### src/rtl/axi_lite_pkg.sv
// Shared types and constants for the AXI-Lite to APB bridge path.
// Holds the transfer data types, response codes and the APB master state encoding.
package axi_lite_pkg;

    typedef logic [31:0] addr_t;
    typedef logic [31:0] data_t;
    typedef logic [3:0]  strb_t;
    typedef logic [1:0]  resp_t;

    localparam resp_t RESP_OKAY   = 2'b00;
    localparam resp_t RESP_SLVERR = 2'b10;

    typedef enum logic [1:0] {
        ST_IDLE   = 2'd0,
        ST_SETUP  = 2'd1,
        ST_ACCESS = 2'd2,
        ST_RESP   = 2'd3
    } apb_state_e;

    function automatic resp_t resp_from_err(input logic err);
        return err ? RESP_SLVERR : RESP_OKAY;
    endfunction

endpackage

### src/rtl/apb_master_fsm.sv
// APB4 master: takes one command at a time from the AXI-Lite front end,
// runs SETUP/ACCESS on APB with a bounded wait, and returns a held completion.
module apb_master_fsm
    import axi_lite_pkg::*;
#(
    parameter int ADDR_W  = 32,
    parameter int DATA_W  = 32,
    parameter int TIMEOUT = 16
) (
    input  logic                clk,
    input  logic                rst_n,
    input  logic                req_valid,
    output logic                req_ready,
    input  logic                req_write,
    input  logic [ADDR_W-1:0]   req_addr,
    input  logic [DATA_W-1:0]   req_wdata,
    input  logic [DATA_W/8-1:0] req_strb,
    input  logic [2:0]          req_prot,
    output logic                rsp_valid,
    input  logic                rsp_ready,
    output logic                rsp_write,
    output logic [DATA_W-1:0]   rsp_rdata,
    output resp_t               rsp_resp,
    output logic [ADDR_W-1:0]   paddr,
    output logic                psel,
    output logic                penable,
    output logic                pwrite,
    output logic [DATA_W-1:0]   pwdata,
    output logic [DATA_W/8-1:0] pstrb,
    output logic [2:0]          pprot,
    input  logic [DATA_W-1:0]   prdata,
    input  logic                pready,
    input  logic                pslverr
);

    localparam int         STRB_W     = DATA_W / 8;
    localparam logic [7:0] WAIT_LIMIT = 8'(TIMEOUT - 1);

    apb_state_e          state_q, state_d;
    logic                req_ready_q, req_ready_d;
    logic                psel_q, psel_d;
    logic                penable_q, penable_d;
    logic                rsp_valid_q, rsp_valid_d;
    logic [ADDR_W-1:0]   paddr_q, paddr_d;
    logic                pwrite_q, pwrite_d;
    logic [DATA_W-1:0]   pwdata_q, pwdata_d;
    logic [STRB_W-1:0]   pstrb_q, pstrb_d;
    logic [2:0]          pprot_q, pprot_d;
    logic [7:0]          wait_cnt_q, wait_cnt_d;
    logic                rsp_write_q, rsp_write_d;
    logic [DATA_W-1:0]   rsp_rdata_q, rsp_rdata_d;
    resp_t               rsp_resp_q, rsp_resp_d;
    logic                slv_err_s;

    // Error is only meaningful on the completing beat of a live transfer.
    assign slv_err_s = psel_q & penable_q & pready & pslverr;

    // Next-state, command capture and response capture.
    always_comb begin
        state_d     = state_q;
        req_ready_d = 1'b0;
        psel_d      = 1'b0;
        penable_d   = 1'b0;
        rsp_valid_d = 1'b0;
        paddr_d     = paddr_q;
        pwrite_d    = pwrite_q;
        pwdata_d    = pwdata_q;
        pstrb_d     = pstrb_q;
        pprot_d     = pprot_q;
        wait_cnt_d  = wait_cnt_q;
        rsp_write_d = rsp_write_q;
        rsp_rdata_d = rsp_rdata_q;
        rsp_resp_d  = rsp_resp_q;

        case (state_q)
            ST_IDLE: begin
                if (req_valid && req_ready_q) begin
                    state_d  = ST_SETUP;
                    psel_d   = 1'b1;
                    paddr_d  = req_addr;
                    pwrite_d = req_write;
                    pwdata_d = req_write ? req_wdata : {DATA_W{1'b0}};
                    pstrb_d  = req_write ? req_strb : {STRB_W{1'b0}};
                    pprot_d  = req_prot;
                end else begin
                    req_ready_d = 1'b1;
                end
            end
            ST_SETUP: begin
                state_d    = ST_ACCESS;
                psel_d     = 1'b1;
                penable_d  = 1'b1;
                wait_cnt_d = 8'd0;
            end
            ST_ACCESS: begin
                if (pready) begin
                    state_d     = ST_RESP;
                    rsp_valid_d = 1'b1;
                    rsp_write_d = pwrite_q;
                    rsp_rdata_d = pwrite_q ? {DATA_W{1'b0}} : prdata;
                    rsp_resp_d  = resp_from_err(slv_err_s);
                end else if (wait_cnt_q == WAIT_LIMIT) begin
                    // Slave never answered: fail the transfer rather than hang the bus.
                    state_d     = ST_RESP;
                    rsp_valid_d = 1'b1;
                    rsp_write_d = pwrite_q;
                    rsp_rdata_d = {DATA_W{1'b0}};
                    rsp_resp_d  = RESP_SLVERR;
                end else begin
                    psel_d     = 1'b1;
                    penable_d  = 1'b1;
                    wait_cnt_d = wait_cnt_q + 8'd1;
                end
            end
            ST_RESP: begin
                if (rsp_ready) begin
                    state_d     = ST_IDLE;
                    req_ready_d = 1'b1;
                end else begin
                    rsp_valid_d = 1'b1;
                end
            end
            default: begin
                state_d = ST_IDLE;
            end
        endcase
    end

    // State and output registers; reset clears everything, including req_ready.
    always_ff @(posedge clk or negedge rst_n) begin
        if (!rst_n) begin
            state_q     <= ST_IDLE;
            req_ready_q <= 1'b0;
            psel_q      <= 1'b0;
            penable_q   <= 1'b0;
            rsp_valid_q <= 1'b0;
            paddr_q     <= {ADDR_W{1'b0}};
            pwrite_q    <= 1'b0;
            pwdata_q    <= {DATA_W{1'b0}};
            pstrb_q     <= {STRB_W{1'b0}};
            pprot_q     <= 3'd0;
            wait_cnt_q  <= 8'd0;
            rsp_write_q <= 1'b0;
            rsp_rdata_q <= {DATA_W{1'b0}};
            rsp_resp_q  <= RESP_OKAY;
        end else begin
            state_q     <= state_d;
            req_ready_q <= req_ready_d;
            psel_q      <= psel_d;
            penable_q   <= penable_d;
            rsp_valid_q <= rsp_valid_d;
            paddr_q     <= paddr_d;
            pwrite_q    <= pwrite_d;
            pwdata_q    <= pwdata_d;
            pstrb_q     <= pstrb_d;
            pprot_q     <= pprot_d;
            wait_cnt_q  <= wait_cnt_d;
            rsp_write_q <= rsp_write_d;
            rsp_rdata_q <= rsp_rdata_d;
            rsp_resp_q  <= rsp_resp_d;
        end
    end

    assign req_ready = req_ready_q;
    assign psel      = psel_q;
    assign penable   = penable_q;
    assign rsp_valid = rsp_valid_q;
    assign paddr     = paddr_q;
    assign pwrite    = pwrite_q;
    assign pwdata    = pwdata_q;
    assign pstrb     = pstrb_q;
    assign pprot     = pprot_q;
    assign rsp_write = rsp_write_q;
    assign rsp_rdata = rsp_rdata_q;
    assign rsp_resp  = rsp_resp_q;

endmodule

### config.mk
export PLATFORM = asap7
export DESIGN_NAME = apb_master_fsm
export DESIGN_NICKNAME = d
export VERILOG_FILES = /design/src/rtl/axi_lite_pkg.sv /design/src/rtl/apb_master_fsm.sv
export SDC_FILE = /design/constraint.sdc
export NUM_CORES = 1
export LEC_CHECK = 0
export ABC_AREA = 1
export CAP_MARGIN = 20
export CORE_MARGIN = 2.5
export CORE_UTILIZATION = 60
export CORNER = TC
export DETAILED_ROUTE_END_ITERATION = 10
export DONT_BUFFER_PORTS = 1
export HOLD_SLACK_MARGIN = 2.0
export PLACE_DENSITY_LB_ADDON = 0.3
export SLEW_MARGIN = 20
export SYNTH_ARGS = -nofsm -noshare
export SYNTH_HDL_FRONTEND = slang
export SYNTH_SLANG_ARGS = --single-unit
### constraint.sdc
# times in ps, capacitances in fF
create_clock -name clk -period 596 [get_ports clk]
set_input_delay 29.8 -clock clk [delete_from_list [all_inputs] [get_ports clk]]
set_output_delay 29.8 -clock clk [all_outputs]
set_load 1 [all_outputs]
* Word-level counts from Yosys, hierarchy flattened
Index checks and enable logic that the tools add are counted.
** Word-level totals
- Logic and storage cells :: 65
- Input port bits :: 110
- Flip-flop bits (word level) :: 121
- Output and inout port bits :: 111
** Operators by class
- Reduce and logical (&&, ||, !) cells :: 8
- Bitwise operators :: 3
- Add/sub/neg operators :: 1
- Mux-type cells :: 30
- Equal/unequal tests :: 9
** Operator list (number)
- two-way mux 32 bit :: 4
- two-way mux 8 bit :: 2
- case mux 8 bit (2 select lines) :: 1
- two-way mux 2 bit :: 7
- two-way mux 1 bit :: 10
- adder 8 x 1 -> 8 bit, second input constant :: 1
- == test 8 x 4 -> 1 bit, second input constant :: 1
- != test 2 bit, second input constant :: 4
- case mux 2 bit (4 select lines) :: 1
- case mux 1 bit (2 select lines) :: 3
- AND reduction 3 bit :: 2
- == test 2 bit, second input constant :: 2
- two-way mux 4 bit :: 1
- AND reduction 2 bit :: 2
- nonzero test 2 bit :: 2
- bitwise AND 1 bit :: 3
- != test 3 bit, second input constant :: 1
- case mux 1 bit (3 select lines) :: 1
- == test 2 x 1 -> 1 bit, second input constant :: 1
- logical NOT 2 bit :: 1
- logical AND 1 bit :: 1

* Depth between registers and ports, before layout
Gate-level depths: netlist (run 1).
- Depth after elaboration :: 5
- Gate-level depth with buffers :: 8
- Depth with buffers taken out :: 7

* Worst setup path before layout (run 1)
No wires, ideal clock.
- Path type :: flip-flop to flip-flop
- Start :: register wait_cnt_q[0]
- End :: register rsp_write_q (netlist: rsp_write)
- Setup slack :: 352.4 ps
- Stages on the path, launching flop included :: 8
- Required time :: 570.2 ps
- Arrival time :: 217.8 ps
- Buffers on the path :: 1
- Period minus slack after synthesis :: 243.6 ps
- Cell sequence :: DFFASRHQNx1 > NOR2x2 > NAND2x2 > OAI21x1 > NAND2x2 > BUFx12f > NAND2x2 > OAI21x1
** Between the ends
- Longest elaborated chain between the ends :: 3
** RTL lines
- start: declaration :: RTL line apb_master_fsm.sv:49 : logic [7:0] wait_cnt_q, wait_cnt_d;
- start signal: assignment :: RTL line apb_master_fsm.sv:157 : wait_cnt_q <= wait_cnt_d;
- == test 8 x 4 -> 1 bit :: RTL line apb_master_fsm.sv:102 : end else if (wait_cnt_q == WAIT_LIMIT) begin
- nonzero test 2 bit (no source line)
- AND reduction 2 bit (no source line)
- end signal: assignment :: RTL line apb_master_fsm.sv:158 : rsp_write_q <= rsp_write_d;
- end: declaration :: RTL line apb_master_fsm.sv:50 : logic rsp_write_q, rsp_write_d;
No other way between the ends.
A chain may end at the register's enable or synchronous reset.

* Worst setup path in the final report (run 1)
- Start :: register state_q[1]
- End :: register pstrb_q[3] (netlist: pstrb[3])
** Between the ends
- Longest elaborated chain between the ends :: 2
** RTL lines
- start: declaration :: RTL line apb_master_fsm.sv:39 : apb_state_e state_q, state_d;
- start signal: assignment :: RTL line apb_master_fsm.sv:147 : state_q <= state_d;
- logical NOT 2 bit :: RTL line apb_master_fsm.sv:75 : case (state_q)
- AND reduction 2 bit (no source line)
- end signal: assignment :: RTL line apb_master_fsm.sv:140 : pstrb_q <= {STRB_W{1'b0}};
- end signal: assignment :: RTL line apb_master_fsm.sv:155 : pstrb_q <= pstrb_d;
- end: declaration :: RTL line apb_master_fsm.sv:47 : logic [STRB_W-1:0] pstrb_q, pstrb_d;
No other way between the ends.

==> results of run 1 <==
[layout make-up]
cell class | instances | area share (%)
clock buffers | 28 | 4.72
clock inverters | 3 | 0.205
inverters | 126 | 4.90
multi-input cells | 239 | 22.4
flip-flops and latches | 120 | 40.0
well taps | 82 | 2.10
tie cells | 121 | 4.65
repair buffers | 322 | 21.0
[cell families after synthesis]
| kind of cell | after synthesis |
|---|---|
| buf+inv | 158 |
| compound gates | 124 |
| flops | 120 |
| simple gates | 114 |
| other cells | 2 |
| xor+xnor | 1 |
[final timing paths]
kind	start	to	slack (ps)	cells after the start
setup / recovery	state_q[1]	pstrb[3]	186	5
hold / removal	req_wdata[8]	pwdata[8]	-13	3
setup reg to reg	state_q[1]	pstrb[3]	186	5
hold reg to reg	wait_cnt_q[1]	wait_cnt_q[1]	66	1
max in group asynchronous	rst_n	rsp_valid	496	3
min in group asynchronous	rst_n	paddr[8]	-11	3
[where the power goes]
part	internal [mW]	switching (mW)	leakage, nW
clock	0.185	0.0983	8.15
combinational	0.258	0.253	53.7
sequential	0.378	0.0715	20.4
[routing by layer]
metal | GRT usage, % | up-vias
M2 | 17.0 | 3648
M4 | 7.05 | 178
M5 | 5.20 | 2
M6 | 0 | 0
M3 | 18.8 | 929
M1 | - | 2381
M7 | 0 | -
[sequential cells by signal, summed over array words and instances (netlist names)]
register	cells
pwrite	1
req_ready	1
pstrb	4
rsp_rdata	32
rsp_valid	1
wait_cnt_q	8
penable	1
pprot	3
psel	1
rsp_write	1
state_q	2
pwdata	32
rsp_resp	1
paddr	32
[cells in the final DEF, fill, tap and decap left out, drive strengths merged]
| cell | count |
|---|---|
| NOR3 | 1 |
| OAI21 | 11 |
| NAND3 | 3 |
| INV | 129 |
| AND4 | 33 |
| AOI22 | 1 |
| TIELO | 1 |
| AO22 | 36 |
| DFFASRHQN | 120 |
| AOI21 | 4 |
| BUF | 350 |
| NOR2 | 9 |
| XOR2 | 1 |
| AO21 | 36 |
| AND2 | 2 |
| AND3 | 5 |
| NAND2 | 58 |
| OA21 | 36 |
| TIEHI | 120 |
| OR3 | 3 |
[worst reg2reg max path, stage delays in order (launching register included)]
cell and delay (ps):
DFFASRHQNx1 80, INVx2 24, OR3x1 95, BUFx6f 77, AO22x2 94, BUFx2 20
[Yosys cell counts (4+ instances only)]
cell type and count:
AO22x2 30, AO22x1 6, AOI21x1 4, DFFASRHQNx1 120, BUFx2 20, AO21x2 25, OA21x2 36, AND4x1 33
BUFx6f 5, AND3x1 5, OAI21x1 11, NAND2x1 55, AO21x1 11, NOR2x1 6, INVx1 123
[stage by stage]
step / cell area [µm²] / hold WS (ps) / std cells / util (%)
global placement: 84.4 / 12.7 / 689 / 66.6
finish: 114 / -12.6 / 1041 / 89.7
global route: 114 / -16.3 / 1041 / 89.7
detailed placement: 84.4 / 12.0 / 689 / 66.6
floorplan: 85.1 / 8.64 / 638 / -
CTS: 101 / -40.6 / 865 / 79.5
==> impl_metrics.yaml, run 1 <==
worst_setup_path:
  path_delay_family: "buffers and inverters"
  slowest_delay_ps: 94
  critPathRequiredTime_ps: 659
  slowest_stage: "OR3x1"
  cp_max_fo: 89
  worstSetupPathType: "reg2reg"
  cp-end-kind: "register"
  cp_cell_sequence: "INVx2 -> OR3x1 -> BUFx6f -> AO22x2 -> BUFx2"
  crit_arrival_ps: 473
  path_buf_inv: 3
  worst_setup_path_start_kind: "register"
grt:
  track_usage_pct: 9.70
  grt-ovfl-total: 0
  grt_pass1_vias: 5431
  grt_pass1_wl_mm: 3.31
  grt_max_degree: 121
clock_network:
  clkTransAtPathRegs_ps: 14
  clock_sinks: 120
  cts_htree_levels: 4
  clockBufferDepth: 2
  cts_made_buffers: 17
  worstSkewPairLatency_ps: 82
  root_buffer: "BUFx4"
  cts_hold_buf: 145
  cts_tree: "done"
  cts_setup_buffers: 0
die:
  top_level_ports: 221
  floorplan.rows: 41
  die_area_um2: 273
  die_x_um: 16.5
  initial_utilization_pct: 63.0
  die_y_um: 16.5
  core_area_um2: 127
run_status:
  violations: "hold timing"
  outcome: "complete, but fails checks"
detailed_routing:
  routed_wl_mm: 2.85
  dr.pass1.iters: 4
  drt-initial-drc-count: 329
  drt-m2-wl_um: 663
  wl_per_cell_um: 2.73
  vias_per_cell: 6.86
  m3_length_mm: 1.41
  drcViolationCount: 0
  num_vias: 7138
  wl_m4_um: 548
  antenna_left: 0
layout:
  multiInputGateArea_um2: 25.5
  nets: 1057
  n_antenna_cell: 0
  drive_above_1_share_pct: 47.5
  ff_latch_area_um2: 45.5
  n_fill_cell: 378
  synthToLayoutAreaGrowth_pct: 42.4
timing:
  rsz0062_at_grt: "no"
  maxSlewHeadroom_pct: 4.76
  maxSlewViolCount: 0
  tightest_slew_ps: 305
  post-route-period-util_pct: 68.8
  tns_ps: 0
  holdWs_ps: -12.6
  min_period_ps: 410
  setup_slack_ps: 186
  setup_violations: 0
  hold_viol_final: 54
  finalClockSkew_ps: 5.24
  fmax_mhz: 2440
logic_synthesis:
  synth-simple-area-share_pct: 13.9
  synthAdderAreaFrac_pct: 0
  synth_comb_area_leader: "compound AO/OA/AOI/OAI gates"
  yosys.area.top_type_share_pct: 57.0
  synth_ff_type: "DFFASRHQNx1"
  ys_seq_area_share_pct: 57.0
  synth_area_leaders: "DFFASRHQNx1, INVx1, NAND2x1"
  ys_types: 30
  ys_async_sr_fraction_pct: 100
  synth_seq_cells: 120
  postSynthCellCount: 519
  synth_xor_area_share_pct: 0.201
  synth_compound_area_share_pct: 17.8
  netlist_area_um2: 79.9
  synth_top_area_cell: "DFFASRHQNx1"
  synth.avg_cell_area_um2: 0.154
  yosys_warnings: 1
power:
  leakagePower_nw: 82.3
  power_density_mw_per_mm2: 10900
  power_mw: 1.24
  irDropWorstVdd_mv: 4.53
placement:
  portBuffers: 0
  hpwl_mm: 1.48
  dp_slack_ps: 239
  gp_congestion: 0.558
hold_path:
  hold_path.class: "in2reg"
flow_run:
  maxCapViolCount: 0
Power figures use the tool's default switching activity.
==> inputs of run 2 (changes only) <==
clock period = 420 ps   (was 596 ps; I/O delays follow)
==> impl_metrics.yaml, run 2 (synthesis results as in run 1) <==
detailed_routing:
  wl_m4_um: 567
  drcViolationCount: 0
  m3_length_mm: 1.38
  drt-m2-wl_um: 649
  wl_per_cell_um: 2.70
  routed_wl_mm: 2.82
  num_vias: 7292
  antenna_left: 0
  dr.pass1.iters: 4
  drt-initial-drc-count: 301
  vias_per_cell: 6.98
grt:
  grt_pass1_wl_mm: 3.27
  grt_pass1_vias: 5504
  grt_max_degree: 121
  grt-ovfl-total: 0
  track_usage_pct: 9.59
worst_setup_path:
  path_buf_inv: 1
  worst_setup_path_start_kind: "register"
  worstSetupPathType: "reg2reg"
  slowest_delay_ps: 77
  cp_max_fo: 37
  slowest_stage: "DFFASRHQNx1"
  path_delay_family: "simple AND/OR/NAND/NOR gates"
  crit_arrival_ps: 387
  critPathRequiredTime_ps: 482
  cp-end-kind: "register"
  path_common_cell: "NAND2x2"
  cp_cell_sequence: "NOR2x2 -> NAND2x2 -> OAI21x1 -> NAND2x2 -> AO21x2 -> BUFx2"
die:
  die_area_um2: 273
  top_level_ports: 221
  initial_utilization_pct: 63.0
  die_y_um: 16.5
  floorplan.rows: 41
  core_area_um2: 127
  die_x_um: 16.5
placement:
  hpwl_mm: 1.49
  gp_congestion: 0.546
  placed_cells: 692
  dpl-instance-area_um2: 84.7
  portBuffers: 0
layout:
  stdcell_count: 1044
  nets: 1060
  synthToLayoutAreaGrowth_pct: 42.5
  multiInputGateArea_um2: 25.5
  n_fill_cell: 361
  final_util_pct: 89.8
  final_common_cell: "BUFx2"
  drive_above_1_share_pct: 47.7
  n_antenna_cell: 0
  design_area_um2: 114
  final_cell_mix: "BUFx2, INVx1, DFFASRHQNx1, TIEHIx1, NAND2x1"
  ff_latch_area_um2: 45.5
clock_network:
  clockBufferDepth: 2
  clock_sinks: 120
  cts_made_buffers: 17
  cts_setup_buffers: 0
  root_buffer: "BUFx4"
  cts_hold_buf: 146
  cts_tree: "done"
  cts_htree_levels: 4
  worstSkewPairLatency_ps: 82
  clkTransAtPathRegs_ps: 13
timing:
  maxSlewHeadroom_pct: 11.1
  maxSlewViolCount: 0
  min_period_ps: 325
  hold_viol_final: 58
  holdWs_ps: -21.6
  finalClockSkew_ps: 4.75
  fmax_mhz: 3080
  rsz0062_at_grt: "no"
  tns_ps: 0
  post-route-period-util_pct: 77.4
  setup_violations: 0
  tightest_slew_ps: 285
run_status:
  outcome: "complete, but fails checks"
  violations: "hold timing"
power:
  irDropWorstVdd_mv: 6.49
  leakagePower_nw: 82.1
  power_density_mw_per_mm2: 15500
flow_run:
  maxCapViolCount: 0
hold_path:
  hold_path.class: "in2reg"
## run 2: cell types whose count changed in the layout (fill, tap and decap cells not counted), sizes merged
cell,previous run,this run
BUF,350,353
## run 2: path summary, 6_finish.rpt
kind	startpoint	endpoint	slack (ps)	cells after the start
min in group asynchronous	rst_n	paddr[11]	-6	4
max in group asynchronous	rst_n	pwrite	321	4
hold reg to reg	wait_cnt_q[1]	wait_cnt_q[1]	67	1
setup reg to reg	wait_cnt_q[0]	rsp_rdata[24]	95	6
hold / removal	pready	wait_cnt_q[0]	-22	4
setup / recovery	wait_cnt_q[0]	rsp_rdata[24]	95	6
## run 2: cell type report
type | instances | share of cell area (%)
Tie cell | 121 | 4.65
Tap cell | 82 | 2.10
Timing Repair Buffer | 325 | 21.1
Multi-Input combinational cell | 239 | 22.4
Clock buffer | 28 | 4.63
Clock inverter | 3 | 0.218
Inverter | 126 | 4.90
Sequential cell | 120 | 40.0
## run 2: tightest hold or removal path: stages
cell	delay (ps)
INVx1	7
OAI21x1	11
OA21x2	23
AOI21x1	9
## run 2: through the flow
| step | total power [mW] | worst slack (ps) |
|---|---|---|
| after floorplan | 1.06 | 176 |
| after global placement | 1.10 | 135 |
| after detailed placement | 1.11 | 126 |
| after CTS | 1.62 | 108 |
| after global routing | 1.80 | 90.7 |
| final | 1.76 | 95.0 |
## run 2: power by group
group          internal (mW)  switching, mW
Combinational          0.368          0.359
Clock                  0.257          0.140
Sequential             0.537          0.100
## run 2: layer usage
metal  share of wire [%]  GRT usage [%]
M2                    23           16.3
M3                    49           18.9
M4                    20           6.95
M5                   8.0           5.37
M6                     0              0
M7                     0              0
==> inputs of run 3 (changes only) <==
CORE_UTILIZATION = 57   (was 60)
clock period = 285 ps   (was 420 ps; I/O delays follow)
==> impl_metrics.yaml, run 3 (synthesis results as in run 1) <==
power:
  p_switching_mw: 0.837
  power_mw: 2.51
  irDropWorstVdd_mv: 10.3
  intPower_mw: 1.68
  swShare_pct: 33.3
  seq_power_share_pct: 36.3
  power_density_mw_per_mm2: 21700
  leakagePower_nw: 84.7
  clkPwrFrac_pct: 23.1
  combPwrFrac_pct: 40.5
detailed_routing:
  dr.pass1.iters: 4
  drt-initial-drc-count: 252
  vias_per_cell: 6.65
  drcViolationCount: 0
  antenna_left: 0
  wl_per_cell_um: 2.45
  num_vias: 7063
  routed_wl_mm: 2.60
layout:
  stdcell_count: 1062
  nets: 1074
  design_area_um2: 116
  final_common_cell: "BUFx2"
  ff_latch_area_um2: 45.5
  multiInputGateArea_um2: 25.5
  drive_above_1_share_pct: 48.5
  n_fill_cell: 442
  n_antenna_cell: 0
  final_cell_mix: "BUFx2, INVx1, DFFASRHQNx1, TIEHIx1, NAND2x1"
  synthToLayoutAreaGrowth_pct: 44.7
placement:
  hpwl_mm: 1.52
  portBuffers: 0
  placed_cells: 700
  gp_congestion: 0.570
  dpl-instance-area_um2: 85.5
die:
  die_x_um: 16.8
  initial_utilization_pct: 58.4
  floorplan.rows: 43
  top_level_ports: 221
  die_area_um2: 283
  die_y_um: 16.8
  core_area_um2: 137
worst_setup_path:
  worst_setup_path_start_kind: "register"
  r2r-start: "state_q[1]"
  slowest_stage: "DFFASRHQNx1"
  slowest_delay_ps: 77
  critPathLaunch: "state_q[1]"
  path_delay_family: "flip-flops"
  path_buf_inv: 3
  worstSetupPathType: "reg2reg"
  cp-end-kind: "register"
  cp_max_fo: 109
  critPathRequiredTime_ps: 349
  crit_arrival_ps: 368
  cp_cell_sequence: "INVx2 -> OR3x1 -> BUFx24 -> NAND2x1 -> OA21x2 -> BUFx2"
timing:
  holdWs_ps: -42.6
  hold_viol_final: 73
  setup_violations: 10
  setup_slack_ps: -19.0
  tightest_slew_ps: 255
  maxSlewViolCount: 0
  min_period_ps: 304
  maxSlewHeadroom_pct: 20.2
  fmax_mhz: 3290
  finalClockSkew_ps: 4.42
  post-route-period-util_pct: 107
clock_network:
  cts_htree_levels: 4
  cts_made_buffers: 17
  clkTransAtPathRegs_ps: 14
  root_buffer: "BUFx4"
  clock_sinks: 120
  clockBufferDepth: 2
  cts_tree: "done"
  worstSkewPairLatency_ps: 83
grt:
  grt-ovfl-total: 0
  grt_pass1_wl_mm: 3.15
  track_usage_pct: 8.98
  grt_pass1_vias: 5594
  grt_max_degree: 121
flow_run:
  maxCapViolCount: 0
hold_path:
  hp-start: "req_addr[10]"
  hold_path.class: "in2reg"
run_status:
  violations: "hold timing, setup timing"
  outcome: "complete, but fails checks"
run 3: cell types whose count changed in the layout (fill, tap and decap cells not counted):
cell,before,now
BUFx10,22,23
BUFx2,321,325
BUFx24,0,1
BUFx3,3,10
BUFx4f,0,1
run 3: timing repair:
item / CTS / global route
setup buffers: 0 / 6
hold endpoints to repair: 239 / 128
hold buffers: 147 / 178
setup endpoints to repair: 0 / 8
run 3: layout make-up:
cell class | instances | share of cell area, %
clock buffer | 28 | 4.56
clock inverter | 3 | 0.215
inverter | 126 | 4.82
multi-input combinational | 239 | 22.1
sequential | 120 | 39.4
tap | 86 | 2.17
tie | 121 | 4.58
timing repair buffer | 339 | 22.2
run 3: per-layer routing:
metal / track usage (%) / wire length, µm / vias up
M7: 0 / 0 / -
M6: 0 / 0 / 0
M5: 5.06 / 241 / 2
M4: 6.96 / 439 / 182
M3: 17.3 / 1280 / 787
M2: 15.2 / 634 / 3677
M1: - / - / 2415
run 3: path summary, 6_finish.rpt:
| path | cells after the start | slack [ps] | to |
|---|---|---|---|
| max in group asynchronous | 4 | 200 | pwdata[19] |
| worst max register to register | 6 | -19 | paddr[30] |
| worst min register to register | 1 | 67 | wait_cnt_q[4] |
| min in group asynchronous | 4 | -12 | rsp_rdata[11] |
| worst max-delay path | 6 | -19 | paddr[30] |
| worst min-delay path | 2 | -43 | paddr[10] |
run 3: per-stage QoR:
| step | setup TNS, ps | util, % | worst slack [ps] |
|---|---|---|---|
| 2_1_floorplan | 0 | - | 41.4 |
| 3_3_place_gp | 0 | 62.6 | 26.1 |
| 3_5_place_dp | 0 | 62.6 | 17.7 |
| 4_1_cts | 0 | 74.6 | 10.4 |
| 5_1_grt | -28.8 | 84.5 | -13.7 |
| 6_report | -147 | 84.5 | -19.0 |
run 3: power by group through the flow:
| stage | registers [mW] | clock network [mW] | logic, mW |
|---|---|---|---|
| 6_report | 0.913 | 0.581 | 1.02 |
| 5_1_grt | 0.921 | 0.600 | 1.07 |
| 4_1_cts | 0.904 | 0.577 | 0.864 |
| 3_5_place_dp | 0.912 | 0 | 0.737 |
| 3_3_place_gp | 0.909 | 0 | 0.726 |
| 2_1_floorplan | 0.900 | 0 | 0.659 |
